==> config.mk <==
export PLATFORM = ihp-sg13g2
export DESIGN_NAME = arm7tdmi_psr_unit
export DESIGN_NICKNAME = d
export VERILOG_FILES = /design/src/rtl/arm7tdmi_psr_unit.sv
export SDC_FILE = /design/constraint.sdc
export NUM_CORES = 1
export LEC_CHECK = 0
export ABC_AREA = 1
export BUFFER_PORTS_ARGS = -buffer_cell sg13g2_buf_2
export CORE_MARGIN = 20
export CORE_UTILIZATION = 50
export CTS_CLUSTER_DIAMETER = 80
export DETAILED_ROUTE_END_ITERATION = 16
export PLACE_DENSITY = 0.72
export SETUP_SLACK_MARGIN = 0.05
export SYNTH_ARGS = -nofsm -noshare
export SYNTH_HDL_FRONTEND = slang
export SYNTH_SLANG_ARGS = --single-unit
==> constraint.sdc <==
create_clock -name clk -period 8.5 [get_ports clk]
set_input_delay 0.425 -clock clk [delete_from_list [all_inputs] [get_ports clk]]
set_output_delay 0.425 -clock clk [all_outputs]
set_load 0.01 [all_outputs]
==> src/rtl/arm7tdmi_psr_unit.sv <==
// rtl/arm7tdmi_psr_unit.sv - ARM7TDMI CPSR/banked SPSR block with condition evaluation
// Only NZCV, I, F, T and mode are stored; all other bits stay zero.
module arm7tdmi_psr_unit #(
  parameter logic [31:0] RESET_CPSR = 32'h0000_00D3
) (
  input  logic        clk,
  input  logic        rst,
  input  logic        alu_flags_we,
  input  logic        alu_n,
  input  logic        alu_z,
  input  logic        alu_c,
  input  logic        alu_v,
  input  logic [3:0]  cond,
  output logic        cond_pass,
  input  logic        msr_we,
  input  logic        msr_spsr,
  input  logic [3:0]  msr_mask,
  input  logic [31:0] msr_data,
  input  logic        exc_enter,
  input  logic [4:0]  exc_mode,
  input  logic        exc_set_f,
  input  logic        spsr_restore,
  input  logic        t_we,
  input  logic        t_val,
  output logic [31:0] cpsr,
  output logic [31:0] spsr,
  output logic        carry_flag,
  output logic        psr_err
);

  localparam logic [31:0] IMPL_MASK = 32'hF000_00FF;
  localparam logic [4:0]  MODE_USR  = 5'b10000;
  localparam logic [4:0]  MODE_FIQ  = 5'b10001;
  localparam logic [4:0]  MODE_IRQ  = 5'b10010;
  localparam logic [4:0]  MODE_SVC  = 5'b10011;
  localparam logic [4:0]  MODE_ABT  = 5'b10111;
  localparam logic [4:0]  MODE_UND  = 5'b11011;
  localparam logic [4:0]  MODE_SYS  = 5'b11111;

  function automatic logic has_spsr(input logic [4:0] m);
    return (m == MODE_FIQ) || (m == MODE_IRQ) || (m == MODE_SVC) ||
           (m == MODE_ABT) || (m == MODE_UND);
  endfunction

  function automatic logic legal_mode(input logic [4:0] m);
    return has_spsr(m) || (m == MODE_USR) || (m == MODE_SYS);
  endfunction

  function automatic logic [2:0] spsr_idx(input logic [4:0] m);
    case (m)
      MODE_FIQ: return 3'd0;
      MODE_IRQ: return 3'd1;
      MODE_SVC: return 3'd2;
      MODE_ABT: return 3'd3;
      default:  return 3'd4;
    endcase
  endfunction

  logic [31:0] cpsr_q, cpsr_d;
  logic [31:0] spsr_q [5];
  logic [31:0] spsr_d [5];
  logic        err_q, err_d;
  logic [4:0]  cur_mode;
  logic        cur_has;
  logic [2:0]  cur_idx;
  logic [31:0] cur_spsr;
  logic        unused_fields;

  assign unused_fields = ^{msr_data[27:8], msr_mask[2:1]};

  assign cur_mode = cpsr_q[4:0];
  assign cur_has  = has_spsr(cur_mode);
  assign cur_idx  = spsr_idx(cur_mode);
  assign cur_spsr = spsr_q[cur_idx];

  always_comb begin
    cpsr_d = cpsr_q;
    spsr_d = spsr_q;
    err_d  = 1'b0;
    if (exc_enter) begin
      if (has_spsr(exc_mode)) begin
        spsr_d[spsr_idx(exc_mode)] = cpsr_q;
        cpsr_d[4:0] = exc_mode;
        cpsr_d[7]   = 1'b1;
        if (exc_set_f) cpsr_d[6] = 1'b1;
        cpsr_d[5]   = 1'b0;
      end else begin
        err_d = 1'b1;
      end
    end else if (spsr_restore) begin
      if (!cur_has) begin
        err_d = 1'b1;
      end else begin
        cpsr_d = cur_spsr;
        if (!legal_mode(cur_spsr[4:0])) begin
          cpsr_d[4:0] = cur_mode;
          err_d       = 1'b1;
        end
      end
    end else if (msr_we) begin
      if (!msr_spsr) begin
        if (msr_mask[3]) cpsr_d[31:28] = msr_data[31:28];
        // T is deliberately excluded from the CPSR control field write
        if (msr_mask[0] && (cur_mode != MODE_USR)) begin
          cpsr_d[7:6] = msr_data[7:6];
          if (legal_mode(msr_data[4:0])) cpsr_d[4:0] = msr_data[4:0];
          else                           err_d       = 1'b1;
        end
      end else if (!cur_has) begin
        err_d = 1'b1;
      end else begin
        if (msr_mask[3]) spsr_d[cur_idx][31:28] = msr_data[31:28];
        if (msr_mask[0]) begin
          spsr_d[cur_idx][7:5] = msr_data[7:5];
          if (legal_mode(msr_data[4:0])) spsr_d[cur_idx][4:0] = msr_data[4:0];
          else                           err_d                = 1'b1;
        end
      end
    end else if (t_we) begin
      cpsr_d[5] = t_val;
    end else if (alu_flags_we) begin
      cpsr_d[31:28] = {alu_n, alu_z, alu_c, alu_v};
    end
  end

  always_ff @(posedge clk or posedge rst) begin
    if (rst) begin
      cpsr_q <= RESET_CPSR & IMPL_MASK;
      for (int i = 0; i < 5; i++) spsr_q[i] <= '0;
      err_q  <= 1'b0;
    end else begin
      cpsr_q <= cpsr_d;
      spsr_q <= spsr_d;
      err_q  <= err_d;
    end
  end

  logic fn, fz, fc, fv;
  assign {fn, fz, fc, fv} = cpsr_q[31:28];

  always_comb begin
    cond_pass = 1'b0;
    case (cond)
      4'h0: cond_pass = fz;
      4'h1: cond_pass = !fz;
      4'h2: cond_pass = fc;
      4'h3: cond_pass = !fc;
      4'h4: cond_pass = fn;
      4'h5: cond_pass = !fn;
      4'h6: cond_pass = fv;
      4'h7: cond_pass = !fv;
      4'h8: cond_pass = fc && !fz;
      4'h9: cond_pass = !fc || fz;
      4'hA: cond_pass = (fn == fv);
      4'hB: cond_pass = (fn != fv);
      4'hC: cond_pass = !fz && (fn == fv);
      4'hD: cond_pass = fz || (fn != fv);
      4'hE: cond_pass = 1'b1;
      default: cond_pass = 1'b0;
    endcase
  end

  assign cpsr       = cpsr_q;
  assign spsr       = cur_has ? cur_spsr : 32'h0;
  assign carry_flag = cpsr_q[29];
  assign psr_err    = err_q;

endmodule

==> flow_summary.yaml <==
floorplanning:
  nWellTaps: 0
  die_area_um2: 53900
  num_rows: 50
  ioPinCount: 126
  initial_core_util_pct: 51.0
  die_w_um: 232
  dieHeight_um: 232
  core_um2: 36200
setup_path:
  required_ns: 8.08
  cpLargestDelayFamily: "buffers and inverters"
  cp-start-kind: "flip-flop"
  cp_slowest_cell: "dfrbpq_1"
  path_class: "flip-flop to output port"
  worst_setup_path_end_kind: "output port"
  path_buf_inv: 5
  max_stage_delay_ns: 0.25
  worst-path-max-fanout: 8
  rrSetupSlack_ns: 6.06
  cp_common_cell: "buf_1"
  crit_chain: "nor2_2, nand3_1, nand2_1, buf_1, buf_1, buf_1, buf_1, a21o_1, a21oi_1, o21ai_1, and2_1, buf_2"
  critical_path_arrival_ns: 2.52
grt:
  antenna_found_initial: 0
  grt_pass1_wl_um: 61900
  overflow: 0
  grt_pass1_vias: 9064
  grtUsageTotal_pct: 9.63
  grt_start_max_net_pins: 17
place:
  hpwl_um: 30600
  portBuffers: 103
  gp_congestion: 0.547
  dp.cells: 1362
layout:
  instances_no_fill: 1412
  antenna_cells: 0
  area_growth_pct: 14.4
  post-route-util_pct: 58.3
  fillers: 1993
  layout-drive-gt1-share_pct: 13.7
  nets: 1472
drt:
  wl_per_cell_um: 28.3
  firstDrtPassIters: 4
  metal3_length_um: 18300
  viasPerCell: 6.51
  wl_metal2_um: 20100
  wl_metal4_um: 1560
  wl_um: 40000
  ant_nets: 0
  routed.top_layer: "Metal4"
  post-route-drc-count: 0
  drt_iter0_drc: 473
  vias: 9188
synth:
  syn_area_per_cell_um2: 15.2
  synth_compound_area_share_pct: 21.2
  synth-seq-cells: 193
  synth_xor_area_share_pct: 0.157
  synthCells: 1215
  synth_common_cells: "nand2_1, o21ai_1, dfrbpq_1, a21oi_1, inv_1"
  yosysTopAreaCellShare_pct: 51.2
  ys_top_cells_by_area: "dfrbpq_1, nand2_1, o21ai_1"
  synth_most_common_cell: "nand2_1"
  yosysWarnings: 1
  synth_comb_area_leader: "compound AO/OA/AOI/OAI gates"
  netlist_area_um2: 18500
  seq_area_frac_synth_pct: 51.2
  syn-num-nets: 1274
  ys.flop_type: "dfrbpq_1"
  synth_largest_area_cell: "dfrbpq_1"
  muxShareOfSynthArea_pct: 2.36
  yosys.cell_types.count: 30
  synth_simple_gate_area_share_pct: 19.0
timing:
  worstMarginPinSlew_ns: 0.410
  finalSetupViolCount: 0
  tns_ns: 0
  finClkSkew_ns: 0.0164
  fmax_mhz: 340
  finalCritPeriodShare_pct: 34.6
  drv_fanout: 1
  hold_violations: 0
  slew_viol_final: 0
  slew_headroom_pct: 83.6
  fin_crit_ns: 2.94
  rsz0062_at_grt: "false"
clocking:
  postCtsSetupBuffers: 0
  insertion_delay_ns: 0.38
  htree_levels: 5
  path_clk_slew_ns: 0.03
  hold_buffers: 0
  cts-root-buf: "buf_8"
  cts-buffers-inserted: 49
  cts_sinks: 193
  cts_tree: "done"
  cts_resized: 0
  clockBufferDepth: 3
worst_hold_path:
  hold_path.class: "input pin to flip-flop"
pwr:
  ir_drop_mv: 5.48
  powerDensity_nw_per_um2: 162
  leakage_uw: 1.05
run_status:
  violations: "fanout limit"
  run_status: "finished, violations left"
job:
  drv_cap: 0
-- sequential cells by signal, summed over array words and instances, names as in the netlist --
register,cells
spsr_q,160
psr_err,1
cpsr,32
-- cell families (layout without fill, tap and decap cells) --
group	count (synthesis)	after routing
buffers and inverters	153	350
XOR/XNOR	2	2
AO/OA/AOI/OAI	403	403
flip-flops	193	193
AND/OR/NAND/NOR	440	440
multiplexers	24	24
-- cell usage in the layout, fill, tap and decap left out, types with 2 or more instances in the layout --
cell / count
a22oi_1: 54
nand4_1: 13
nand2_1: 304
nand2b_1: 13
inv_1: 65
a21oi_1: 75
inv_4: 2
nor3_2: 6
nand2_2: 21
a21o_1: 40
nor2_1: 26
and2_1: 23
buf_1: 127
a21oi_2: 2
nand3_1: 13
dfrbpq_1: 193
buf_16: 16
mux2_1: 24
nor2b_1: 11
nor3_1: 3
buf_2: 103
buf_8: 33
inv_2: 3
o21ai_1: 232
nor2_2: 5
-- worst paths after layout --
| check | startpoint | to | cells past startpoint |
|---|---|---|---|
| min in group asynchronous | rst | spsr_q[28] | 2 |
| worst max-delay path | cpsr[2] | spsr[25] | 12 |
| max in group asynchronous | rst | spsr_q[43] | 7 |
| worst max register to register | cpsr[0] | cpsr[11] | 14 |
| worst min-delay path | spsr_restore | cpsr[29] | 3 |
| worst min register to register | spsr_q[112] | spsr_q[112] | 2 |
-- final cells by class --
type                       instances  area (um2)  area share (%)
timing repair buffer             230        1860            8.79
clock inverter                     1        5.44          0.0258
sequential                       193        9450            44.8
clock buffer                      49        1500            7.12
multi-input combinational        869        7890            37.3
inverter                          70         410            1.94
-- stage by stage --
stage	area [um2]	hold WS (ns)	power, uW	setup WS [ns]
after floorplan	18500	0.266	2240	4.59
after global placement	19600	0.276	2560	5.97
after detailed placement	19600	0.281	2580	5.97
after CTS	21100	0.252	3420	5.55
after global routing	21100	0.257	3580	5.36
final	21100	0.278	3410	5.56
-- power breakdown --
part	internal (uW)	switching, uW
Sequential	1530	79.8
Clock	559	276
Combinational	323	644
-- metal layers --
metal	vias to the layer above	track usage (%)
Metal5	-	0
Metal4	0	0.218
Metal3	252	15.9
Metal2	4276	23.2
Metal1	4660	-
-- tightest hold or removal path, delay by kind of cell --
| kind | cells | cell delay (ns) |
|---|---|---|
| simple gates | 1 | 0.05 |
| buf+inv | 1 | 0.09 |
| compound gates | 1 | 0.04 |
No activity file was read; power rests on OpenSTA's default activity.
